===== config.mk =====
export PLATFORM = asap7
export DESIGN_NAME = pipe_stall_ctrl
export DESIGN_NICKNAME = d
export VERILOG_FILES = /design/src/rtl/pipe_stall_ctrl_pkg.sv /design/src/rtl/pipe_stall_ctrl_hazard_detect.sv /design/src/rtl/pipe_stall_ctrl.sv
export SDC_FILE = /design/constraint.sdc
export NUM_CORES = 1
export LEC_CHECK = 0
export ABC_AREA = 1
export BUFFER_PORTS_ARGS = -buffer_cell BUFx2_ASAP7_75t_R
export CAP_MARGIN = 10
export CORE_MARGIN = 1
export CORE_UTILIZATION = 40
export CORNER = BC
export CTS_BUF_LIST = BUFx4_ASAP7_75t_R
export DETAILED_ROUTE_END_ITERATION = 7
export PLACE_DENSITY = 0.68
export SLEW_MARGIN = 40
export SYNTH_ARGS = -nofsm -noshare
export SYNTH_HDL_FRONTEND = slang
export SYNTH_SLANG_ARGS = --single-unit

===== constraint.sdc =====
# times in ps, capacitances in fF
create_clock -name clk -period 235 [get_ports clk]
set_input_delay 23.5 -clock clk [delete_from_list [all_inputs] [get_ports clk]]
set_output_delay 23.5 -clock clk [all_outputs]
set_load 2 [all_outputs]

===== src/rtl/pipe_stall_ctrl_pkg.sv =====
// Shared definitions for the pipeline stall/flush sequencer.
//   - psc_state_e : sequencer state encoding
//   - psc_ctrl_t  : bundle of stall/flush/divider control outputs
//   - default parameter values for divider latency, counter and register index widths
package pipe_stall_ctrl_pkg;

    localparam int unsigned PSC_DIV_LATENCY  = 34;
    localparam int unsigned PSC_CNT_W        = 6;
    localparam int unsigned PSC_REGFILE_BITS = 5;

    typedef enum logic [1:0] {
        PSC_IDLE     = 2'd0,
        PSC_DIV_RUN  = 2'd1,
        PSC_DIV_HOLD = 2'd2
    } psc_state_e;

    typedef struct packed {
        logic stall_if;
        logic stall_id;
        logic stall_ex;
        logic stall_mem;
        logic flush_id;
        logic flush_ex;
        logic flush_mem;
        logic flush_wb;
        logic div_start;
        logic div_busy;
    } psc_ctrl_t;

endpackage


===== src/rtl/pipe_stall_ctrl_hazard_detect.sv =====
// Load-use hazard comparator. Purely combinational.
// Ports:
//   ex_valid_i, ex_is_load_i, ex_rd_i : load instruction currently in EX
//   id_rs1_i/id_rs2_i, id_use_rs1_i/id_use_rs2_i : sources read by the ID instruction
//   load_use_o : ID consumes the load result next cycle and must wait one cycle
module pipe_stall_ctrl_hazard_detect
    import pipe_stall_ctrl_pkg::*;
#(
    parameter int unsigned REGFILE_BITS = PSC_REGFILE_BITS
) (
    input  logic                    ex_valid_i,
    input  logic                    ex_is_load_i,
    input  logic [REGFILE_BITS-1:0] ex_rd_i,
    input  logic [REGFILE_BITS-1:0] id_rs1_i,
    input  logic [REGFILE_BITS-1:0] id_rs2_i,
    input  logic                    id_use_rs1_i,
    input  logic                    id_use_rs2_i,
    output logic                    load_use_o
);

    logic rd_nonzero;
    logic rs1_hit;
    logic rs2_hit;

    // x0 is hardwired to zero, so a load into x0 never creates a dependency.
    assign rd_nonzero = (ex_rd_i != '0);
    assign rs1_hit    = id_use_rs1_i && (id_rs1_i == ex_rd_i);
    assign rs2_hit    = id_use_rs2_i && (id_rs2_i == ex_rd_i);
    assign load_use_o = ex_valid_i && ex_is_load_i && rd_nonzero && (rs1_hit || rs2_hit);

endmodule


===== src/rtl/pipe_stall_ctrl.sv =====
// Central stall/flush sequencer for the 5-stage pipeline.
// Resolves memory wait, control-flow redirects, multi-cycle divide and
// load-use hazards by driving the stall/flush controls of the pipeline registers.
// Ports:
//   clk, rst                 : clock, asynchronous active-high reset
//   id_rs1/2, id_use_rs1/2   : ID-stage source operands
//   ex_valid, ex_rd, ex_is_load, ex_is_div, ex_redirect : EX-stage status
//   mem_wait                 : memory not ready, freeze the pipe
//   stall_if/id/ex/mem       : hold PC / pipeline register
//   flush_id/ex/mem/wb       : zero pipeline register on next edge
//   div_start, div_busy      : divider launch pulse and busy indication
module pipe_stall_ctrl
    import pipe_stall_ctrl_pkg::*;
#(
    parameter int unsigned DIV_LATENCY  = PSC_DIV_LATENCY,
    parameter int unsigned CNT_W        = PSC_CNT_W,
    parameter int unsigned REGFILE_BITS = PSC_REGFILE_BITS
) (
    input  logic                    clk,
    input  logic                    rst,
    input  logic [REGFILE_BITS-1:0] id_rs1,
    input  logic [REGFILE_BITS-1:0] id_rs2,
    input  logic                    id_use_rs1,
    input  logic                    id_use_rs2,
    input  logic                    ex_valid,
    input  logic [REGFILE_BITS-1:0] ex_rd,
    input  logic                    ex_is_load,
    input  logic                    ex_is_div,
    input  logic                    ex_redirect,
    input  logic                    mem_wait,
    output logic                    stall_if,
    output logic                    stall_id,
    output logic                    stall_ex,
    output logic                    stall_mem,
    output logic                    flush_id,
    output logic                    flush_ex,
    output logic                    flush_mem,
    output logic                    flush_wb,
    output logic                    div_start,
    output logic                    div_busy
);

    // The launch cycle itself counts as the first of DIV_LATENCY cycles and the
    // cnt==0 cycle as the last, hence the reload value of DIV_LATENCY-2.
    localparam logic [CNT_W-1:0] CNT_LOAD = CNT_W'(DIV_LATENCY - 2);

    psc_state_e       state_q, state_d;
    logic [CNT_W-1:0] cnt_q, cnt_d;
    logic             div_done_q, div_done_d;
    logic             load_use;
    logic             div_launch;
    psc_ctrl_t        ctrl;

    pipe_stall_ctrl_hazard_detect #(
        .REGFILE_BITS (REGFILE_BITS)
    ) u_hazard_detect (
        .ex_valid_i   (ex_valid),
        .ex_is_load_i (ex_is_load),
        .ex_rd_i      (ex_rd),
        .id_rs1_i     (id_rs1),
        .id_rs2_i     (id_rs2),
        .id_use_rs1_i (id_use_rs1),
        .id_use_rs2_i (id_use_rs2),
        .load_use_o   (load_use)
    );

    // In the first IDLE cycle after a divide the finished div is still in EX;
    // div_done keeps it from being launched a second time.
    assign div_launch = ex_valid && ex_is_div && !div_done_q;

    always_comb begin
        state_d    = state_q;
        cnt_d      = cnt_q;
        div_done_d = 1'b0;
        ctrl       = '0;

        unique case (state_q)
            PSC_IDLE: begin
                if (mem_wait) begin
                    ctrl.stall_if  = 1'b1;
                    ctrl.stall_id  = 1'b1;
                    ctrl.stall_ex  = 1'b1;
                    ctrl.stall_mem = 1'b1;
                end else if (ex_redirect) begin
                    ctrl.flush_id = 1'b1;
                    ctrl.flush_ex = 1'b1;
                end else if (div_launch) begin
                    ctrl.div_start = 1'b1;
                    ctrl.stall_if  = 1'b1;
                    ctrl.stall_id  = 1'b1;
                    ctrl.stall_ex  = 1'b1;
                    ctrl.flush_mem = 1'b1;
                    state_d        = PSC_DIV_RUN;
                    cnt_d          = CNT_LOAD;
                end else if (load_use) begin
                    ctrl.stall_if = 1'b1;
                    ctrl.stall_id = 1'b1;
                    ctrl.flush_ex = 1'b1;
                end
            end

            PSC_DIV_RUN: begin
                ctrl.div_busy  = 1'b1;
                ctrl.stall_if  = 1'b1;
                ctrl.stall_id  = 1'b1;
                ctrl.stall_ex  = 1'b1;
                ctrl.flush_mem = 1'b1;
                // The divider free-runs, so counting continues through mem_wait.
                if (cnt_q != '0) begin
                    cnt_d = cnt_q - CNT_W'(1);
                end else if (mem_wait) begin
                    state_d = PSC_DIV_HOLD;
                end else begin
                    state_d    = PSC_IDLE;
                    div_done_d = 1'b1;
                end
            end

            PSC_DIV_HOLD: begin
                ctrl.div_busy  = 1'b1;
                ctrl.stall_if  = 1'b1;
                ctrl.stall_id  = 1'b1;
                ctrl.stall_ex  = 1'b1;
                ctrl.stall_mem = 1'b1;
                if (!mem_wait) begin
                    state_d    = PSC_IDLE;
                    div_done_d = 1'b1;
                end
            end

            default: begin
                state_d = PSC_IDLE;
                cnt_d   = '0;
            end
        endcase

        // During reset every pipeline register is cleared and nothing is held.
        if (rst) begin
            ctrl           = '0;
            ctrl.flush_id  = 1'b1;
            ctrl.flush_ex  = 1'b1;
            ctrl.flush_mem = 1'b1;
            ctrl.flush_wb  = 1'b1;
        end
    end

    always_ff @(posedge clk or posedge rst) begin
        if (rst) begin
            state_q    <= PSC_IDLE;
            cnt_q      <= '0;
            div_done_q <= 1'b0;
        end else begin
            state_q    <= state_d;
            cnt_q      <= cnt_d;
            div_done_q <= div_done_d;
        end
    end

    assign stall_if  = ctrl.stall_if;
    assign stall_id  = ctrl.stall_id;
    assign stall_ex  = ctrl.stall_ex;
    assign stall_mem = ctrl.stall_mem;
    assign flush_id  = ctrl.flush_id;
    assign flush_ex  = ctrl.flush_ex;
    assign flush_mem = ctrl.flush_mem;
    assign flush_wb  = ctrl.flush_wb;
    assign div_start = ctrl.div_start;
    assign div_busy  = ctrl.div_busy;

endmodule

# After elaboration in Yosys (flattened, before gate mapping)
# Index checks and enable logic that the tools add are counted.
op_classes:
  n_bitwise: 1
  n_reduce_logical: 15
  add_sub_neg: 1
  n_eq_ne: 10
  muxes: 35
op_table:
  columns: ["operator", "n"]
  rows:
  - ["2-to-1 mux 6 bit", 4]
  - ["2-to-1 mux 2 bit", 9]
  - ["case mux 6 bit (3 select lines)", 1]
  - ["2-to-1 mux 1 bit", 12]
  - ["!= test 2 bit (second input constant)", 6]
  - ["equality test 5 bit", 2]
  - ["2-to-1 mux 10 bit", 1]
  - ["AND reduction 5 bit", 2]
  - ["2-to-1 mux 3 bit", 3]
  - ["logical AND 1 bit", 7]
  - ["case mux 1 bit (2 select lines)", 3]
  - ["case mux 2 bit (3 select lines)", 1]
  - ["case mux 3 bit (2 select lines)", 1]
  - ["nonzero test 6 bit", 1]
  - ["subtractor 6 x 1 -> 6 bit (second input constant)", 1]
  - ["nonzero test 5 bit", 1]
  - ["equality test 2 x 1 -> 1 bit (second input constant)", 1]
  - ["equality test 2 bit (second input constant)", 1]
  - ["logical NOT 2 bit", 1]
  - ["OR reduction 2 bit", 1]
  - ["logical NOT 1 bit", 1]
  - ["logical OR 1 bit", 1]
  - ["NOT 1 bit", 1]
word_totals:
  word_cells: 65
  in_bits: 24
  out_inout_bits: 10
  ff_bits: 9

# Longest topological paths before layout
# Gate-level depths: netlist of run 1.
depth:
  ltp_word: 10
  mapped_depth: 7
  ltp_nobuf: 7

# Cells and area by module
# From an unflattened synthesis of run 1, not the netlist that was laid out.
unflattened:
  cells_unflattened: 122
  area_unflattened_um2: 14.609
by_module_without_submodules:
  columns: ["module", "cells_each", "seq_area_each_um2", "n_inst", "area_per_inst_um2"]
  rows:
  - ["pipe_stall_ctrl", 98, 3.412, 1, 11.518]
  - ["pipe_stall_ctrl_hazard_detect", 24, 0.000, 1, 3.091]

# Least setup slack after synthesis of run 1
# No wires, ideal clock.
synth_timing:
  path_type: "reg-to-reg"
  startpoint: "register cnt_q[0]"
  endpoint: "register cnt_q[5]"
  path_slack_ps: 54.8
  synth_period_minus_slack_ps: 180.2
  setup_ps: 15.0
  n_path_buf: 0
  t_required_ps: 220.0
  stages_incl_launch_ff: 8
  arrival_ps: 165.2
  cell_sequence: "DFFASRHQNx1 > NAND3x2 > NOR2x2 > NAND2x2 > OAI21x1 > AOI21x1 > NAND2x1 > NAND2x1"
synth_via:
  elab_chain_len: 3
  word_cells_on_any_way: 6
  cone_classes: "add/sub (1); eq/ne (1); mux (2); reduce/logical (2)"
synth_lines:
  columns: ["element", "line", "source"]
  rows:
  - ["from (decl)", "pipe_stall_ctrl.sv:48", "logic [CNT_W-1:0] cnt_q, cnt_d;"]
  - ["from (signal assigned)", "pipe_stall_ctrl.sv:154", "cnt_q <= cnt_d;"]
  - ["subtractor 6 x 1 -> 6 bit or nonzero test 6 bit (tied branches)", "pipe_stall_ctrl.sv:110, pipe_stall_ctrl.sv:109", null]
  - ["2-to-1 mux 6 bit or != test 2 bit (tied branches)", null, null]
  - ["case mux 6 bit (3 select lines) or AND reduction 5 bit (tied branches)", null, null]
# Parallel ways exist; a longest one is shown, timed or not. The select of a mux whose other input is x is not followed.
# A chain may end at the register's enable or synchronous reset.

# Final worst setup path of run 1
layout_timing:
  startpoint: "register state_q[1]"
  endpoint: "output flush_mem"
layout_via:
  elab_chain_len: 3
  word_cells_on_any_way: 4
  cone_classes: "eq/ne (1); mux (2); reduce/logical (1)"
layout_lines:
  columns: ["element", "line", "source"]
  rows:
  - ["from (decl)", "pipe_stall_ctrl.sv:47", "psc_state_e state_q, state_d;"]
  - ["from (signal assigned)", "pipe_stall_ctrl.sv:153", "state_q <= state_d;"]
  - ["equality test 2 x 1 -> 1 bit or logical NOT 2 bit (tied branches)", "pipe_stall_ctrl.sv:77", "unique case (state_q)"]
  - ["case mux 1 bit (2 select lines) *", "pipe_stall_ctrl.sv:77", null]
  - ["2-to-1 mux 10 bit *", "pipe_stall_ctrl.sv:138", "if (rst) begin"]
  - ["to (decl)", "pipe_stall_ctrl.sv:37", "output logic flush_mem,"]
# Mark *: on every way between the ends. The rest lies on a longest branch, timed or not.

==> results.cfg, run 1 <==
[final_layout]
fin_area_um2 = 18.4
fill_cells = 190
diodes = 0
area_growth_pct = 28.7
drive_above_1_share = 0.411
final_nets = 188

[timing]
final_hold_viol_count = 0
fmax_ghz = 4.78
grt_setup_unrepaired = false
tightest_slew_ps = 83.0
setup_viol = 0
max_slew_margin = 0.740
period_share = 0.891
final_max_slew_viol_count = 0
tns_ps = 0
min_period_ps = 209
skew_ps = 1.05

[die]
dieHeight_um = 7.98
die_w_um = 7.98
start_util = 0.425
core_um2 = 33.7
num_io_pins = 34
dieArea_um2 = 63.7
rows = 21

[worst_setup_path]
cp_max_fo = 6
crit_chain = INVx1 > NOR2x1 > AOI21x1 > NAND2x1 > BUFx2
cp.required_ps = 212
max_stage_delay_ps = 55
crit_type = reg -> out
critPathArrivalTime_ps = 186
critPathLaunchType = register
cp_slowest_cell = DFFASRHQNx1
setup.worst_path.end_class = output port

[yosys]
synthDistinctLibCells = 22
syn_area_um2 = 14.3
seq_area_frac_synth = 0.238
synth_area_per_cell_um2 = 0.119
async_reset_ff_frac = 1.00
syn_inst = 120
yosys_register_bits = 9
yosys_warnings = 1
synth_flop_cell = DFFASRHQNx1

[placed_design]
gp_congestion = 0.518
io_buffers = 33
placed_cell_area_um2 = 17.9
hpwl_um = 242

[worst_hold_path]
hold_class = in -> reg

[detailed_routing]
antenna_left = 0
vias = 1114
drtIter0Drc = 13
wl_per_cell_um = 1.40
viasPerCell = 5.43
wirelength_um = 287
m3_wirelength_um = 127
wl_m2_um = 118
dr.pass1.iters = 2
dr_wl_m4_um = 23
drc = 0

[global_routing]
grt_pass1_wl_um = 490
grt_pass1_vias = 1071
grtUsageTotal = 0.0586
grt_max_degree = 14
grt_overflow = 0

[clock_network]
cts_buffer_depth = 2
numCtsBuffers = 3
clkTransAtPathRegs_ps = 11
cts_tree = built
htreeDepth = 1
clk_latency_ps = 35
cts_num_sinks = 9
root_buffer = BUFx4
cts_resized = 0

[job]
drv_cap = 0

[power]
leakagePower_uw = 0.0104
vdd_ir_drop_max_v = 0.00667
cellPowerDensity_nw_per_um2 = 32600

[status]
status = complete, no violations
==> routing by layer <==
| layer | part of all wire | GRT usage | vias to the layer above |
|---|---|---|---|
| M7 | 0 | 0 | - |
| M6 | 0 | 0 | 0 |
| M5 | 0.063 | 0.0272 | 0 |
| M1 | - | - | 452 |
| M4 | 0.080 | 0.0196 | 21 |
| M2 | 0.41 | 0.135 | 577 |
| M3 | 0.44 | 0.107 | 64 |
==> timing repair <==
| item | 4_1_cts | 5_1_grt |
|---|---|---|
| endpoints found under the hold margin | 1 | 0 |
| setup buffers | 0 | 0 |
| hold buffers | 1 | 0 |
==> Yosys cell counts (all sizes together) (4+ instances only) <==
| cell type | number | share of area |
|---|---|---|
| AO21 | 5 | 0.031 |
| OAI21 | 9 | 0.073 |
| AND2 | 6 | 0.037 |
| AND3 | 7 | 0.043 |
| OA21 | 5 | 0.036 |
| NAND2 | 18 | 0.11 |
| NOR2 | 13 | 0.084 |
| BUF | 4 | 0.031 |
| AOI21 | 8 | 0.065 |
| XOR2 | 11 | 0.12 |
| INV | 18 | 0.057 |
| DFFASRHQN | 9 | 0.24 |
==> placed cells by master (no fill, tap or decap) <==
cell / count
BUFx2: 34
NAND2x1: 17
INVx1: 16
NOR2x1: 12
XOR2x2: 11
OAI21x1: 9
DFFASRHQNx1: 9
TIEHIx1: 9
AOI21x1: 8
AND3x1: 7
AND2x2: 6
AO21x1: 5
OA21x2: 5
BUFx4: 4
INVx2: 2
NAND3x1: 2
NAND3x2: 1
NOR3x1: 1
NOR2x2: 1
NAND2x2: 1
OR2x2: 1
OR3x1: 1
BUFx3: 1
==> final cells by class <==
cell class / instances / area, um^2 / area share
multi-input combinational: 88 / 9.61 / 0.521
timing repair buffer: 35 / 2.57 / 0.139
clock buffer: 4 / 0.408 / 0.0222
tie: 9 / 0.394 / 0.0214
sequential: 9 / 3.41 / 0.185
inverter: 18 / 0.816 / 0.0443
tap: 42 / 1.22 / 0.0665
==> final timing paths <==
path	cells past startpoint	slack, ps	end	from
min in group asynchronous	2	14	state_q[0]	rst
min reg2reg	3	53	cnt_q[3]	cnt_q[3]
max in group asynchronous	2	204	cnt_q[0]	rst
max	5	26	flush_mem	state_q[1]
max reg2reg	7	42	cnt_q[2]	cnt_q[0]
min	3	12	state_q[1]	mem_wait
==> where the power goes <==
part | total [uW] | switching, uW | internal [uW]
clock | 62.3 | 22.0 | 40.3
sequential | 132 | 41.7 | 90.5
combinational | 406 | 242 | 163
total | 600 | 306 | 294
==> worst max-delay path: cells and delay by family (launching register included) <==
kind                   cells  cell delay (ps)
DFF                        1               55
buffers and inverters      2               40
and+or+nand+nor            2               32
AOI/OAI and AO/OA          1               21
==> sequential cells by signal, indices dropped and copies added (netlist names) <==
register	flops
cnt_q	6
state_q	2
div_done_q	1
==> stage by stage <==
stage | hold slack (ps) | power [uW] | setup WS (ps) | cells | utilization
floorplan | 22.8 | 473 | 54.8 | 128 | -
global placement | 38.5 | 536 | 46.8 | 200 | 0.533
detailed placement | 37.8 | 539 | 43.4 | 200 | 0.533
CTS | 11.6 | 603 | 25.8 | 205 | 0.547
global route | 11.8 | 624 | 20.4 | 205 | 0.547
finish | 12.0 | 600 | 25.6 | 205 | 0.547
==> kinds of logic after synthesis <==
group	share of synthesized area
and+or+nand+nor	0.343
AOI/OAI and AO/OA	0.205
buffers and inverters	0.0876
xor gates and xnor gates	0.123
DFF	0.238
other	0.00305
Note: power is estimated with default switching activity, not from simulation.
==> inputs of run 2 (changes only) <==
==> constraint.sdc (replaced) <==
# times in ps, capacitances in fF
create_clock -name clk -period 235 [get_ports clk]
set_input_delay 11.75 -clock clk [delete_from_list [all_inputs] [get_ports clk]]
set_output_delay 11.75 -clock clk [all_outputs]
set_load 2 [all_outputs]
==> run 2 against run 1 <==
Effect of this change: sequential share of layout area fell by 0.073 points; clock power barely moved; cell area rose by 0.40%; count of clock-buffer cells in the layout did not move; sequential cell count did not move; routed wire length rose by 0.35%; non-clock buffer count rose by 1; highest routed layer unchanged.
==> results.cfg, run 2 (synthesized netlist as in run 1, its figures left out) <==
[status]
status = complete, no violations

[timing]
skew_ps = 1.02
tightest_slew_ps = 83.1
fmax_ghz = 5.06
final_max_slew_viol_count = 0
final_hold_viol_count = 0
min_period_ps = 198
period_share = 0.841
setup_slack_ps = 37.5
grt_setup_unrepaired = false
tns_ps = 0
max_slew_margin = 0.740
setup_viol = 0

[final_layout]
top_register = cnt_q
diodes = 0
final_cell_mix = BUFx2, NAND2x1, INVx1
drive_above_1_share = 0.415
final_common_cell = BUFx2
top_regs = cnt_q: 6 flops, state_q: 2 flops, div_done_q: 1 flops
final_nets = 189
instances_no_fill = 206
area_growth_pct = 29.2
largest_reg_flops = 6

[global_routing]
grt_max_degree = 14
grt_pass1_wl_um = 494
grt_overflow = 0
grtUsageTotal = 0.0589
grt_pass1_vias = 1080

[detailed_routing]
highest_layer = M5
m3_wirelength_um = 127
wirelength_um = 288
wl_m2_um = 118
drc = 0
wl_per_cell_um = 1.40
viasPerCell = 5.42
drtIter0Drc = 7
antenna_left = 0
dr.pass1.iters = 2
vias = 1116
dr_wl_m4_um = 24

[worst_setup_path]
setup.worst_path.end_class = output port
critPathArrivalTime_ps = 186
reg2reg_depth = 7
reg2reg_from = cnt_q[0]
cp.required_ps = 223
cp_max_fo = 6
r2r-end = cnt_q[2]
crit_type = reg -> out
critPathLaunchType = register
rrSetupSlack_ps = 42

[power]
leakagePower_uw = 0.0104
clockPowerShare = 0.104
cellPowerDensity_nw_per_um2 = 32500
combPwrFrac = 0.676
p_int_uw = 295
switching_share = 0.509
p_sw_uw = 306
vdd_ir_drop_max_v = 0.00667
power_frac_seq = 0.220

[placed_design]
io_buffers = 33
hpwl_um = 242
dpl.cell_count = 200
place_ws_ps = 43.4
gp_congestion = 0.518

[die]
dieHeight_um = 7.98
core_um2 = 33.7
start_util = 0.425
num_io_pins = 34
rows = 21
die_w_um = 7.98
dieArea_um2 = 63.7

[clock_network]
numCtsBuffers = 3
cts_resized = 0
root_buffer = BUFx4
clkTransAtPathRegs_ps = 11
cts_num_sinks = 9
cts_tree = built
htreeDepth = 1
clk_latency_ps = 35
cts_buffer_depth = 2

[worst_hold_path]
hold_class = in -> async

[job]
drv_cap = 0
[run 2: changes by cell type in the layout (fill, tap and decap cells not counted)]
cell / previous run / this run
BUFx2: 34 / 35
[run 2: routing by layer]
layer	vias to the layer above	global-route usage
M4	21	0.0196
M1	454	-
M6	0	0
M7	-	0
M3	67	0.107
M2	574	0.136
M5	0	0.0272
[run 2: critical path, stage by stage, from the launching register on]
cell	delay, ps
DFFASRHQNx1	55
INVx1	23
NOR2x1	24
AOI21x1	21
NAND2x1	9
BUFx2	18
[run 2: what timing repair did]
item,in CTS,in global routing
hold buffers,2,0
hold endpoints to repair,2,0
setup buffers,0,0
[run 2: metrics by stage]
stage	instance area (um^2)	power (uW)	hold WS [ps]	util
final	18.5	601	1.92	0.549
after global routing	18.5	625	4.24	0.549
after CTS	18.5	603	1.96	0.549
after detailed placement	17.9	539	26.1	0.533
after global placement	17.9	536	26.8	0.533
after floorplan	14.7	473	11.1	-
[run 2: area by class of cell]
class	instances	area, um^2
tap	42	1.22
sequential	9	3.41
fill	188	15.2
inverter	18	0.816
tie	9	0.394
timing repair buffer	36	2.64
clock buffer	4	0.408
multi-input combinational	88	9.61
[run 2: worst max-delay path by stage]
stage	from	to	slack [ps]	depth (start not counted)
3_3_place_gp	cnt_q[0]	cnt_q[2]	47	7
5_1_grt	state_q[1]	flush_mem	32	5
4_1_cts	state_q[1]	flush_mem	38	5
2_1_floorplan	cnt_q[0]	cnt_q[5]	55	7
6_report	state_q[1]	flush_mem	37	5
3_5_place_dp	cnt_q[0]	cnt_q[1]	43	7
[run 2: power by group through the flow]
stage                     clock [uW]  sequential, uW  combinational, uW
after CTS                       63.0             132                408
after detailed placement           0             134                405
after global routing            65.1             135                425
after global placement             0             133                403
final                           62.2             132                406
after floorplan                    0             115                358
==> inputs of run 3 (changes only) <==
PLACE_DENSITY = 0.71   (was 0.68)
clock period = 180 ps   (was 235 ps; I/O delays follow)
==> run 3 against run 2 <==
Effect of this change: hold slack gained 7.8 ps; via count grew 3.1%; combinational power grew 63%; critical path depth is the same; setup slack lost 32 ps; largest cell class unchanged.
==> results.cfg, run 3 (synthesized netlist as in run 1, its figures left out) <==
[status]
status = complete, no violations

[timing]
skew_ps = 0.993
final_hold_viol_count = 0
final_max_slew_viol_count = 0
min_period_ps = 175
period_share = 0.971
grt_setup_unrepaired = false
max_slew_margin = 0.741
fmax_ghz = 5.72
setup_viol = 0
tightest_slew_ps = 83.0
tns_ps = 0

[clock_network]
numCtsBuffers = 3
htreeDepth = 1
clkTransAtPathRegs_ps = 10
cts_buffer_depth = 2
root_buffer = BUFx4
clk_latency_ps = 35
cts_tree = built
cts_num_sinks = 9

[die]
rows = 21
num_io_pins = 34
core_um2 = 33.7
dieArea_um2 = 63.7
dieHeight_um = 7.98
start_util = 0.425
die_w_um = 7.98

[worst_setup_path]
cp_max_fo = 4
critPathArrivalTime_ps = 166
crit_type = reg -> out
critPathLaunchType = register
cp_common_cell = BUFx3
reg2reg_depth = 7
max_stage_delay_ps = 45
cp_slowest_cell = DFFASRHQNx1
cp.required_ps = 171
setup.worst_path.end_class = output port
crit_chain = BUFx3 > AND3x2 > AOI21x1 > NAND2x1 > BUFx3

[worst_hold_path]
hold_class = in -> reg
hold_depth = 4

[global_routing]
grt_pass1_wl_um = 501
grtUsageTotal = 0.0592
grt_max_degree = 14
grt_overflow = 0
grt_pass1_vias = 1180

[detailed_routing]
drtIter0Drc = 7
vias = 1151
wirelength_um = 292
drc = 0
viasPerCell = 5.23
antenna_left = 0
wl_per_cell_um = 1.33
dr.pass1.iters = 2

[final_layout]
largest_reg_flops = 6
final_cell_mix = BUFx2, NAND2x1, INVx1
top_register = cnt_q
area_growth_pct = 38.3
final_nets = 203
top_regs = cnt_q: 6 flops, state_q: 2 flops, div_done_q: 1 flops
drive_above_1_share = 0.472
fill_cells = 186
fin_util = 0.588
fin_area_um2 = 19.8
final_common_cell = BUFx2
diodes = 0

[power]
combPwrFrac = 0.745
vdd_ir_drop_max_v = 0.00985
cellPowerDensity_nw_per_um2 = 45000
finalPower_uw = 891
clockPowerShare = 0.088
p_sw_uw = 421
switching_share = 0.472
power_frac_seq = 0.167
p_int_uw = 470
leakagePower_uw = 0.0121

[placed_design]
gp_congestion = 0.525
hpwl_um = 257
placed_cell_area_um2 = 18.4
io_buffers = 33

[job]
drv_cap = 0
## run 3: worst max-delay path, delay by kind of cell (launching register included)
kind | cells | cell delay [ps]
AOI/OAI and AO/OA | 1 | 11
buffers and inverters | 2 | 37
and+or+nand+nor | 2 | 36
DFF | 1 | 45
## run 3: final cells by class
type,count,area (um^2),share of cell area
Tap cell,42,1.22,0.0619
Inverter,18,0.816,0.0412
Sequential cell,9,3.41,0.172
Multi-Input combinational cell,88,9.68,0.489
Timing Repair Buffer,50,3.86,0.195
Clock buffer,4,0.408,0.0206
Tie cell,9,0.394,0.0199
## run 3: path summary, 6_finish.rpt
| kind | from | slack [ps] | end |
|---|---|---|---|
| worst min-delay path | mem_wait | 10 | div_done_q |
| worst min register to register | cnt_q[3] | 52 | cnt_q[3] |
| worst max-delay path | state_q[0] | 5 | flush_mem |
| min in group asynchronous | rst | 11 | cnt_q[0] |
| worst max register to register | cnt_q[0] | 7 | cnt_q[1] |
| max in group asynchronous | rst | 150 | div_done_q |
## run 3: routing by layer
layer,vias up,wire length (um),track usage,share of wire
M1,481,-,-,-
M4,17,18,0.0127,0.062
M5,0,20,0.0299,0.068
M6,0,0,0,0
M2,598,117,0.130,0.40
M7,-,0,0,0
M3,55,136,0.117,0.47
## run 3: stage by stage
stage,worst slack (ps),cells,hold slack [ps]
after floorplan,1.32,128,8.33
after global placement,6.66,205,24.4
after detailed placement,3.15,205,23.0
after CTS,1.20,215,8.99
after global routing,0.854,220,10.0
final,5.18,220,9.74
## run 3: repair_timing
action	in CTS	in global routing
hold buffers	3	0
setup buffers	3	5
pin swaps	0	10
hold endpoints to repair	9	0
setup endpoints to repair	2	8
gates resized for setup	1	2
## run 3: power groups by stage
stage | Combinational [uW] | Clock (uW) | Sequential, uW
3_3_place_gp | 570 | 0 | 155
4_1_cts | 607 | 79.5 | 149
3_5_place_dp | 577 | 0 | 156
6_report | 663 | 78.7 | 148
2_1_floorplan | 468 | 0 | 151
5_1_grt | 692 | 83.0 | 151
